[src/rtl/pipeline_register_elastic.sv]
// Elastic pipeline register between two stages with valid/ready handshake.
// Define PR_SKID_BUFFER_EN to add a skid register and a registered in_ready; otherwise a single main register is used.
module pipeline_register_elastic #(
   parameter int unsigned DATA_W = 64,
   parameter int unsigned CTRL_W = 18
) (
   input  logic              clk,
   input  logic              rst,
   input  logic              flush,
   input  logic              in_valid,
   output logic              in_ready,
   input  logic [DATA_W-1:0] in_data,
   input  logic [CTRL_W-1:0] in_ctrl,
   output logic              out_valid,
   input  logic              out_ready,
   output logic [DATA_W-1:0] out_data,
   output logic [CTRL_W-1:0] out_ctrl,
   output logic [1:0]        count
);

`ifdef PR_SKID_BUFFER_EN
   typedef enum logic [1:0] {EMPTY = 2'd0, FULL = 2'd1, SKID = 2'd2} state_e;
`else
   typedef enum logic [1:0] {EMPTY = 2'd0, FULL = 2'd1} state_e;
`endif

   state_e            state_q, state_d;
   logic [DATA_W-1:0] main_data_q, main_data_d;
   logic [CTRL_W-1:0] main_ctrl_q, main_ctrl_d;
   logic              push, pop;

`ifdef PR_SKID_BUFFER_EN
   logic [DATA_W-1:0] skid_data_q, skid_data_d;
   logic [CTRL_W-1:0] skid_ctrl_q, skid_ctrl_d;
   logic              in_ready_q;
`endif

   assign push = in_valid && in_ready;
   assign pop  = out_valid && out_ready;

   // State and storage registers
   always_ff @(posedge clk) begin
      if (rst) begin
         state_q     <= EMPTY;
         main_data_q <= '0;
         main_ctrl_q <= '0;
`ifdef PR_SKID_BUFFER_EN
         skid_data_q <= '0;
         skid_ctrl_q <= '0;
         in_ready_q  <= 1'b1;
`endif
      end else begin
         state_q     <= state_d;
         main_data_q <= main_data_d;
         main_ctrl_q <= main_ctrl_d;
`ifdef PR_SKID_BUFFER_EN
         skid_data_q <= skid_data_d;
         skid_ctrl_q <= skid_ctrl_d;
         in_ready_q  <= (state_d != SKID);
`endif
      end
   end

   // Next-state and storage update; flush wins over push and pop
   always_comb begin
      state_d     = state_q;
      main_data_d = main_data_q;
      main_ctrl_d = main_ctrl_q;
`ifdef PR_SKID_BUFFER_EN
      skid_data_d = skid_data_q;
      skid_ctrl_d = skid_ctrl_q;
`endif
      if (flush) begin
         state_d = EMPTY;
      end else begin
         case (state_q)
            EMPTY: if (push) begin
               state_d     = FULL;
               main_data_d = in_data;
               main_ctrl_d = in_ctrl;
            end
            FULL: begin
               if (push && pop) begin
                  main_data_d = in_data;
                  main_ctrl_d = in_ctrl;
               end else if (pop) begin
                  state_d = EMPTY;
`ifdef PR_SKID_BUFFER_EN
               end else if (push) begin
                  state_d     = SKID;
                  skid_data_d = in_data;
                  skid_ctrl_d = in_ctrl;
`endif
               end
            end
`ifdef PR_SKID_BUFFER_EN
            SKID: if (pop) begin
               state_d     = FULL;
               main_data_d = skid_data_q;
               main_ctrl_d = skid_ctrl_q;
            end
`endif
            default: state_d = EMPTY;
         endcase
      end
   end

   // Outputs: control bundle reads as a NOP whenever nothing is held
   always_comb begin
      out_valid = (state_q != EMPTY);
      out_data  = main_data_q;
      out_ctrl  = out_valid ? main_ctrl_q : '0;
      case (state_q)
         EMPTY:   count = 2'd0;
         FULL:    count = 2'd1;
         default: count = 2'd2;
      endcase
`ifdef PR_SKID_BUFFER_EN
      in_ready = in_ready_q;
`else
      in_ready = !out_valid || out_ready;
`endif
   end

endmodule

[config.mk]
export PLATFORM = ihp-sg13g2
export DESIGN_NAME = pipeline_register_elastic
export DESIGN_NICKNAME = d
export VERILOG_FILES = /design/src/rtl/pipeline_register_elastic.sv
export SDC_FILE = /design/constraint.sdc
export NUM_CORES = 1
export LEC_CHECK = 0
export BUFFER_PORTS_ARGS = -buffer_cell sg13g2_buf_2
export CORE_MARGIN = 20
export CORE_UTILIZATION = 45
export DETAILED_ROUTE_END_ITERATION = 10
export GPL_ROUTABILITY_DRIVEN = 0
export PLACE_DENSITY_LB_ADDON = 0.25
export SLEW_MARGIN = 40
export SYNTH_ARGS = -nofsm -noshare
export SYNTH_HDL_FRONTEND = slang
export SYNTH_SLANG_ARGS = --single-unit
export TNS_END_PERCENT = 50
[constraint.sdc]
create_clock -name clk -period 1.1 [get_ports clk]
set_input_delay 0 -clock clk [delete_from_list [all_inputs] [get_ports clk]]
set_output_delay 0 -clock clk [all_outputs]
set_load 0.05 [all_outputs]
# --- Yosys cells after proc, flatten, opt, wreduce, memory -nomap -nowiden ---
# Index checks and enable logic that the tools add are counted.
classes:
  multipliers: 0
  mux: 12
  order_cmp: 0
  add_sub_neg: 0
  bitwise_logic: 1
  eq_ne: 5
  div_mod_pow: 0
  reduce_logical: 11
  n_shift: 0
op_table:
  columns: ["op", "count"]
  rows:
  - ["64-bit 2-to-1 mux", 2]
  - ["64-bit case mux with 2 select lines", 1]
  - ["18-bit 2-to-1 mux", 3]
  - ["18-bit case mux with 2 select lines", 1]
  - ["2-bit inequality test (second input constant)", 4]
  - ["2-bit case mux with 2 select lines", 2]
  - ["2-bit 2-to-1 mux", 3]
  - ["4-bit AND reduction", 1]
  - ["2-bit nonzero test", 2]
  - ["1-bit logical AND", 3]
  - ["3-bit AND reduction", 1]
  - ["2-bit by 1-bit equality test with 1-bit output (second input constant)", 1]
  - ["2-bit zero test", 1]
  - ["2-bit OR reduction", 1]
  - ["1-bit zero test", 1]
  - ["1-bit logical OR", 1]
  - ["1-bit NOT", 1]
word_totals:
  memories: 0
  in_bits: 87
  reg_bits: 84
  latchBits: 0
  romBits: 0
  mem_bits_rw: 0
  word_cells: 32
  out_inout_bits: 86

# --- Logic depth before layout (Yosys ltp) ---
# Gate-level depths: netlist of run 1.
depth:
  depth_word: 7
  depth_mapped: 6
  mapped_depth_nobuf: 3

# --- Worst setup path before layout of run 1 ---
# No wires, ideal clock.
synth_path:
  path_type: "flip-flop to flip-flop"
  from: "register state_q[0]"
  to: "register main_data_q[34] (netlist: out_data[34])"
  t_required_ps: 978
  setup_slack_ps: -30
  n_path_buf: 3
  arrival_ps: 1008
  setup_ps: 122
  stages_incl_launch_ff: 7
  period_less_slack_ps: 1130
  cell_sequence: "dfrbpq_1 buf_16 nor2b_2 nor3_2 buf_8 buf_16 mux2_1"
synth_via:
  elab_chain_len: 7
  word_cells_on_any_way: 13
  classes_between: "eq/ne: 3; mux: 1; reduce/logical: 9"
synth_rtl:
  columns: ["item", "line_no", "source"]
  rows:
  - ["start: declaration", "27", "state_e state_q, state_d;"]
  - ["start signal: assignment", "53", "state_q <= state_d;"]
  - ["2-bit nonzero test", "110", "out_valid = (state_q != EMPTY);"]
  - ["1-bit zero test", "121", "in_ready = !out_valid || out_ready;"]
  - ["1-bit logical OR", "121", null]
  - ["1-bit logical AND", "38", "assign push = in_valid && in_ready;"]
  - ["1-bit logical AND", "83", "if (push && pop) begin"]
  - ["2-bit inequality test (no line)", null, null]
  - ["4-bit AND reduction (no line)", null, null]
  - ["end signal: assignment", "54", "main_data_q <= main_data_d;"]
  - ["end: declaration", "28", "logic [DATA_W-1:0] main_data_q, main_data_d;"]
# Several ways; a longest one is shown, not always the timed one.
# A chain may end at the register's enable or synchronous reset.

# --- Final worst setup path of run 1 ---
layout_path:
  from: "register state_q[0]"
  to: "output out_ctrl[7]"
layout_via:
  elab_chain_len: 2
layout_rtl:
  columns: ["item", "line_no", "source"]
  rows:
  - ["2-bit nonzero test", "110", null]
  - ["18-bit 2-to-1 mux", "112", "out_ctrl = out_valid ? main_ctrl_q : '0;"]
  - ["end: declaration", "17", "output logic [CTRL_W-1:0] out_ctrl,"]
# No other way between the ends.

==> metrics, run 1 <==
status=finished, violations left; failing checks=max-fanout violations; Placed Area=about 10000 um2; clk slew on worst S/H paths=approximately 0.030 ns; CTS buffer count=17; DP Wirelength=approximately 14 mm; post-synthesis mux area share=18.9%; diode count=0; Hold Crit Class=in -> reg; most frequent cells in the layout=buf_2 (172), nor2b_1 (164), dlygate4sd3_1 (84); sequential fraction of the synthesis area=51.6%; First-pass DRT Iterations=4; clk_skew=0.00325 ns; WP data required=1.10 ns; Post-Route WL=17.8 mm; Initial Util=46.4%; Area Overhead vs Synth=50.2%; first-pass GRT wire length=26.6 mm; Critical Path Start=state_q[0]; dpl cells=657; 1st-iter DRT viols=80; layout cell share with drive strength beyond 1=26.8%; Nets=847; die area=29700 um2; max-fanout violation count=1; Mapped Avg Cell Area=20.3 um2; Worst-Margin Slew=0.188 ns; clock latency on the worst-skew pair=around 0.33 ns; sw frac=18.2%; setup ws final=0.0580 ns; I/O Buffers=between 150 and 200; largest net degree at the start of global routing=17; total of max-cap violations=0; WHS=0.0442 ns; n_taps=0; Tmin final=1.04 ns; XOR/XNOR Fraction of Synth Area=0%; largest family of logic cells by synthesized area=simple AND/OR/NAND/NOR gates; final hold vios=0; RR Endpoint=out_data[19]; CTS tree=done; post-synthesis compound-gate area fraction=0%; Crit. End Element=primary output; CTS root buf=buf_4; slew margin rel.=roughly 93%; ANT nets after route=0; initial antenna violation count=0; GR Util All Layers=8.14%; WL Metal4=around 220 um; r2r worst-path depth=6; routed wire length on Metal3=7.61 mm; Gate Count Post-Synth=387; WL/cell=23.1 um; sequential share of power=59.0%; wl on Metal2=9.97 mm; Comb power frac=14.7%; total setup buffers inserted after CTS=0; post-route cell area=11800 um2; vias per inst=4.55; core region area=17000 um2; final setup fails=0; CTS Sinks=just over 80; Critical Path Fanout Max=8; CP Launch Type=flop; number of core rows=34; Die Height=about 170 um; Max clock buf depth=2; Worst Setup Path Type=reg -> out; synthesized area=7870 um2; Seq cells post-synth=between 80 and 90; arrival time worst endpoint=around 1.0 ns; Distinct cells, synth=15; vias in the first global route=around 3900; RR Startpoint=state_q[0]; Pwr Density=between 600 and 700 nW/um2; Top Metal Used=Metal4; Net Switching=roughly 1.3 mW; Worst IR Drop VDD=11.4 mV; Worst R2R Setup Slack=0.08 ns; Worst setup endpoint=out_ctrl[7]; Internal=about 6 mW; num ports=about 170; fin cells=slightly below 800; pre-CTS WS=around 0.09 ns; H-tree levels=4; GRT overflow=0; Die Wd=172 um; Simple-Gate Fraction of Synth Area=between 20% and 30%; max-slew violation count=0; Highest Clock Rate=about 960 MHz; commonest non-fill, non-tap cell in the layout=buf_2; clock power share=between 20% and 30%; Leakage=432 nW; # DRC=0; Total Power=7.32 mW; Final Cycle Share=a little over nine tenths; total number of vias=3507; warnings from Yosys=1
[synthesized netlist by cell type]
cell type	count	share of area [%]
buf_16	9	5.2
tielo	1	0.092
dfrbpq_1	83	52
and2_1	18	2.1
buf_2	3	0.35
tiehi	1	0.092
nor2b_2	1	0.16
mux2_1	82	19
nor3_1	1	0.12
nor2_1	1	0.092
buf_1	19	1.8
nor3_2	1	0.21
buf_8	1	0.30
nor2b_1	164	19
inv_1	2	0.14
[flip-flops by register name, indices dropped and copies added (netlist names)]
signal / flops
out_data: 64
state_q: 1
main_ctrl_q: 18
[critical path: stages (launching register included)]
cell and delay (ns):
dfrbpq_2 0.20, buf_8 0.08, buf_4 0.10, buf_4 0.10, and2_1 0.10, buf_4 0.13
[cell type report]
type                            instances  area [um2]
Inverter                                2        10.9
Clock buffer                           17         392
Timing Repair Buffer                  304        3490
Clock inverter                         13        70.8
Multi-Input combinational cell        268        3180
Sequential cell                        83        4070
Tie cell                               84         610
Fill cell                             745        5140
[how the worst min path moves through the flow]
stage / cells past startpoint / startpoint / to
2_1_floorplan: 1 / flush / state_q[0]
3_5_place_dp: 2 / flush / state_q[0]
3_3_place_gp: 2 / flush / state_q[0]
6_report: 4 / rst / main_ctrl_q[3]
4_1_cts: 4 / rst / main_ctrl_q[5]
5_1_grt: 4 / rst / main_ctrl_q[5]
[power groups by stage]
| stage | logic [mW] | registers, mW | clock network (mW) |
|---|---|---|---|
| 2_1_floorplan | 0.478 | 4.53 | 0 |
| 4_1_cts | 1.07 | 4.32 | 1.98 |
| 6_report | 1.08 | 4.32 | 1.92 |
| 5_1_grt | 1.14 | 4.32 | 2.10 |
| 3_3_place_gp | 0.866 | 4.35 | 0 |
| 3_5_place_dp | 0.877 | 4.36 | 0 |
[per-stage QoR]
step,util (%),setup TNS (ns)
finish,69.7,0
global route,69.7,-0.0254
CTS,69.2,0
detailed placement,58.1,0
global placement,58.0,0
floorplan,-,0
[cell families after synthesis]
| group | after synthesis |
|---|---|
| buffers and inverters | 34 |
| and+or+nand+nor | 186 |
| other | 2 |
| muxes | 82 |
| DFF | 83 |
[layer usage]
layer,GRT usage [%],vias up
Metal1,-,1972
Metal2,20.8,1513
Metal3,12.6,22
Metal4,0,0
Metal5,0,-
[what timing repair did]
item,CTS,global route
endpoints found under the setup margin,12,8
hold buffers,84,0
endpoints found under the hold margin,83,0
cloned,0,0
gates resized for setup,12,10
No activity file was read; power rests on OpenSTA's default activity.
==> run 2, diff against run 1 <==
--- a/config.mk
+++ b/config.mk
@@ -6,10 +6,12 @@
 export NUM_CORES = 1
 export LEC_CHECK = 0
 export BUFFER_PORTS_ARGS = -buffer_cell sg13g2_buf_2
+export CORE_ASPECT_RATIO = 1.2
 export CORE_MARGIN = 20
 export CORE_UTILIZATION = 45
 export DETAILED_ROUTE_END_ITERATION = 10
 export GPL_ROUTABILITY_DRIVEN = 0
+export MAX_ROUTING_LAYER = Metal4
 export PLACE_DENSITY_LB_ADDON = 0.25
 export SLEW_MARGIN = 40
 export SYNTH_ARGS = -nofsm -noshare
==> metrics, run 2 (synthesized netlist as in run 1, its figures left out) <==
total of max-cap violations=0; total setup buffers inserted after CTS=0; Crit. End Element=primary output; max-fanout violation count=1; Total Power=8.59 mW; WL/cell=23.7 um; fin cells=772; Worst Setup Path Type=reg -> out; GR Util All Layers=11.9%; Critical Path Start=state_q[0]; WHS=just under 0.09 ns; r2r worst-path depth=6; I/O Buffers=171; CTS Sinks=83; Worst Min Path Start=rst; final hold vios=0; RR Endpoint=out_data[57]; final core utilization=between 70% and 80%; post-route cell area=12200 um2; CTS tree=done; n_taps=0; largest net degree at the start of global routing=17; Worst-Margin Slew=0.173 ns; failing checks=max-fanout violations; Max clock buf depth=2; Highest Clock Rate=a little under 1000 MHz; num ports=173; First-pass DRT Iterations=4; Pwr Density=slightly above 700 nW/um2; layout cell share with drive strength beyond 1=about a quarter; Area Overhead vs Synth=54.4%; ANT nets after route=0; most frequent cells in the layout=buf_2 (168), nor2b_1 (164), dlygate4sd3_1 (84); core region area=16900 um2; CTS buffer count=17; arrival time worst endpoint=approximately 1.0 ns; Worst R2R Setup Slack=0.07 ns; clk slew on worst S/H paths=0.03 ns; sum of negative setup slack=0 ns; 1st-iter DRT viols=174; clock latency on the worst-skew pair=approximately 0.3 ns; Worst setup endpoint=out_ctrl[3]; diode count=0; Leakage=about 410 nW; RR Startpoint=state_q[0]; total number of vias=3567; CP Launch Type=flop; Post-Route WL=18.3 mm; setup ws final=0.0621 ns; first-pass GRT wire length=between 20 and 30 mm; final setup fails=0; clk_skew=0.00245 ns; Placed Area=9880 um2; vias per inst=between 4 and 5; dpl cells=658; die area=29700 um2; Worst IR Drop VDD=about 18 mV; Hold Crit Class=in -> reg; slew margin rel.=93.1%; pre-CTS WS=0.0716 ns; Critical Path Fanout Max=8; Initial Util=a little under half; max-slew violation count=0; WP data required=1.10 ns; status=finished, violations left; Nets=roughly 850; Die Height=roughly 180 um; number of core rows=37; max FFs per register=64; DP Wirelength=13.4 mm; GRT overflow=0; CTS root buf=buf_8; Tmin final=1.04 ns; vias in the first global route=4035; Final Cycle Share=a little over nine tenths; H-tree levels=4; Die Wd=161 um; # DRC=0; commonest non-fill, non-tap cell in the layout=buf_2; initial antenna violation count=0
## run 2: worst min path at each step
stage                     endpoint  slack, ns  depth (start not counted)
floorplan               state_q[0]       0.06                          1
global placement        state_q[0]       0.14                          2
detailed placement      state_q[0]       0.14                          2
CTS                   out_data[61]       0.09                          5
global route          out_data[62]       0.12                          5
finish              main_ctrl_q[1]       0.09                          4
## run 2: metal layers
metal	vias up	global-route usage (%)	wire, um
Metal5	-	-	0
Metal4	0	0	215
Metal3	31	12.3	7490
Metal2	1554	23.2	10600
Metal1	1982	-	-
## run 2: critical path, cell delays in order, from the launching register on
cell and delay [ns]:
dfrbpq_2 0.18, buf_4 0.11, buf_4 0.11, buf_4 0.11, and2_1 0.10, buf_4 0.13
## run 2: area by class of cell
cell class	instances	area (um2)
flip-flops and latches	83	4070
clock buffers	17	749
tie cells	84	610
multi-input cells	268	3180
repair buffers	305	3470
fillers	738	4690
inverters	2	10.9
clock inverters	13	70.8
## run 2: power breakdown
| part | switching [mW] | total, mW | internal, mW |
|---|---|---|---|
| Clock | 0.977 | 3.19 | 2.21 |
| Sequential | 0.0482 | 4.32 | 4.27 |
| Combinational | 0.496 | 1.08 | 0.588 |
| Total | 1.52 | 8.59 | 7.07 |
## run 2: repair_timing
action                                  CTS  global route
resized for setup                        11             6
hold buffers                             84             0
hold endpoints to repair                 83             0
endpoints found under the setup margin    9             8
==> run 3, diff against run 2 <==
--- a/config.mk
+++ b/config.mk
@@ -8,7 +8,7 @@
 export BUFFER_PORTS_ARGS = -buffer_cell sg13g2_buf_2
 export CORE_ASPECT_RATIO = 1.2
 export CORE_MARGIN = 20
-export CORE_UTILIZATION = 45
+export CORE_UTILIZATION = 40
 export DETAILED_ROUTE_END_ITERATION = 10
 export GPL_ROUTABILITY_DRIVEN = 0
 export MAX_ROUTING_LAYER = Metal4
==> metrics, run 3 (synthesized netlist as in run 1, its figures left out) <==
# DRC=0; vias in the first global route=4000; Worst R2R Setup Slack=~0.038 ns; Placed Area=between 9000 and 10000 um2; Nets=around 850; Die Wd=168 um; Hold Crit Class=in -> reg; layout cell share with drive strength beyond 1=~27%; slew margin rel.=93.3%; arrival time worst endpoint=roughly 1.2 ns; Hold Path End=main_ctrl_q[4]; CTS buffer count=17; clk slew on worst S/H paths=~0.030 ns; First-pass DRT Iterations=4; WP data required=1.27 ns; max-slew violation count=0; num ports=173; CP Cell Sequence=nor2b_2 > nor3_2 > buf_4 > buf_4 > mux2_1; total number of vias=3497; CP most frequent cell=buf_4; hold depth=3; GRT overflow=0; status=finished, violations left; GR Util All Layers=a little over a tenth; RR Endpoint=out_data[12]; diode count=0; H-tree levels=4; Worst IR Drop VDD=between 7 and 8 mV; max FFs per register=64; r2r worst-path depth=5; setup ws final=0.0378 ns; Max clock buf depth=2; CP Buf/Inv Count=2; slowest CP cell=dfrbpq_2; core region area=about 19000 um2; clock latency on the worst-skew pair=0.29 ns; total of max-cap violations=0; Pwr Density=708 nW/um2; post-route cell area=about 12000 um2; final setup fails=0; n_taps=0; Crit path max-delay family=buffers and inverters; RSZ-0062 raised after global routing=true; pre-CTS WS=0.0145 ns; Post-Route WL=17.7 mm; total setup buffers inserted after CTS=0; failing checks=max-fanout violations; biggest cell delay along the critical path=0.21 ns; commonest non-fill, non-tap cell in the layout=buf_2; CP Launch Type=flop; 1st-iter DRT viols=81; Initial Util=41.8%; Worst-Margin Slew=roughly 0.17 ns; CTS tree=done; first-pass GRT wire length=27.4 mm; DP Wirelength=around 13 mm; largest net degree at the start of global routing=17; ANT nets after route=0; die area=32600 um2; Highest Clock Rate=941 MHz; initial antenna violation count=0; final hold vios=0; clk_skew=0.00284 ns; WL/cell=23.0 um; Worst Min Path Start=rst; Critical Path Fanout Max=8; max-fanout violation count=1; RR Startpoint=state_q[0]; I/O Buffers=roughly 170; Area Overhead vs Synth=54.0%; Final Cycle Share=around 97%; vias per inst=4.55; number of core rows=39; Tmin final=1.06 ns; most frequent cells in the layout=buf_2 (177), nor2b_1 (164), dlygate4sd3_1 (84); CTS root buf=buf_8; CTS Sinks=83; Leakage=532 nW; Crit. End Element=flop; Worst Setup Path Type=reg -> reg; WHS=a little under 0.04 ns; Die Height=194 um
-- run 3: cell types whose count changed in the layout (fill, tap and decap cells not counted) --
cell / change
buf_1: -6
buf_16: +1
buf_2: +9
buf_4: -5
buf_8: -2
-- run 3: report_power, final --
group / switching (mW) / internal (mW)
sequential: 0.0488 / 4.27
clock: 0.967 / 2.21
combinational: 0.488 / 0.594
total: 1.50 / 7.07
-- run 3: final cells by class --
cell class	count	area, um2
sequential	83	4070
tie	84	610
multi-input combinational	268	3180
timing repair buffer	302	3430
clock inverter	13	70.8
clock buffer	17	749
inverter	2	10.9
fill	889	6700
-- run 3: tightest hold or removal path: cells and delay by family --
kind	cells	cell delay [ns]
simple gates	1	0.06
mux	1	0.10
buf+inv	1	0.13
-- run 3: how the worst max path moves through the flow --
stage | from | end | slack, ns | cells after the start
6_report | state_q[0] | out_data[12] | 0.04 | 5
3_5_place_dp | state_q[0] | out_data[19] | 0.01 | 5
2_1_floorplan | state_q[0] | out_data[34] | 0.06 | 6
4_1_cts | state_q[0] | out_data[19] | 0.009 | 5
3_3_place_gp | state_q[0] | out_data[22] | 0.05 | 5
5_1_grt | state_q[0] | out_data[38] | -0.02 | 5
-- run 3: metal layers --
metal,up-vias,global-route usage (%),wire length [um]
Metal1,1975,-,-
Metal2,1511,19.5,9750
Metal3,11,11.8,7870
Metal4,0,0,49
Metal5,-,-,0
-- run 3: metrics by stage --
step           util (%)  setup TNS (ns)  cells  power (mW)
2_1_floorplan         -               0    469        5.01
3_3_place_gp       52.7               0    655        5.23
5_1_grt            64.4          -0.110    769        8.87
6_report           64.4               0    769        8.58
3_5_place_dp       52.7               0    655        5.25
4_1_cts            64.3               0    769        8.66
-- run 3: what timing repair did --
| action | 4_1_cts | 5_1_grt |
|---|---|---|
| gates resized for setup | 0 | 4 |
| hold endpoints to repair | 83 | 0 |
| setup endpoints to repair | 0 | 18 |
| hold buffers | 84 | 0 |
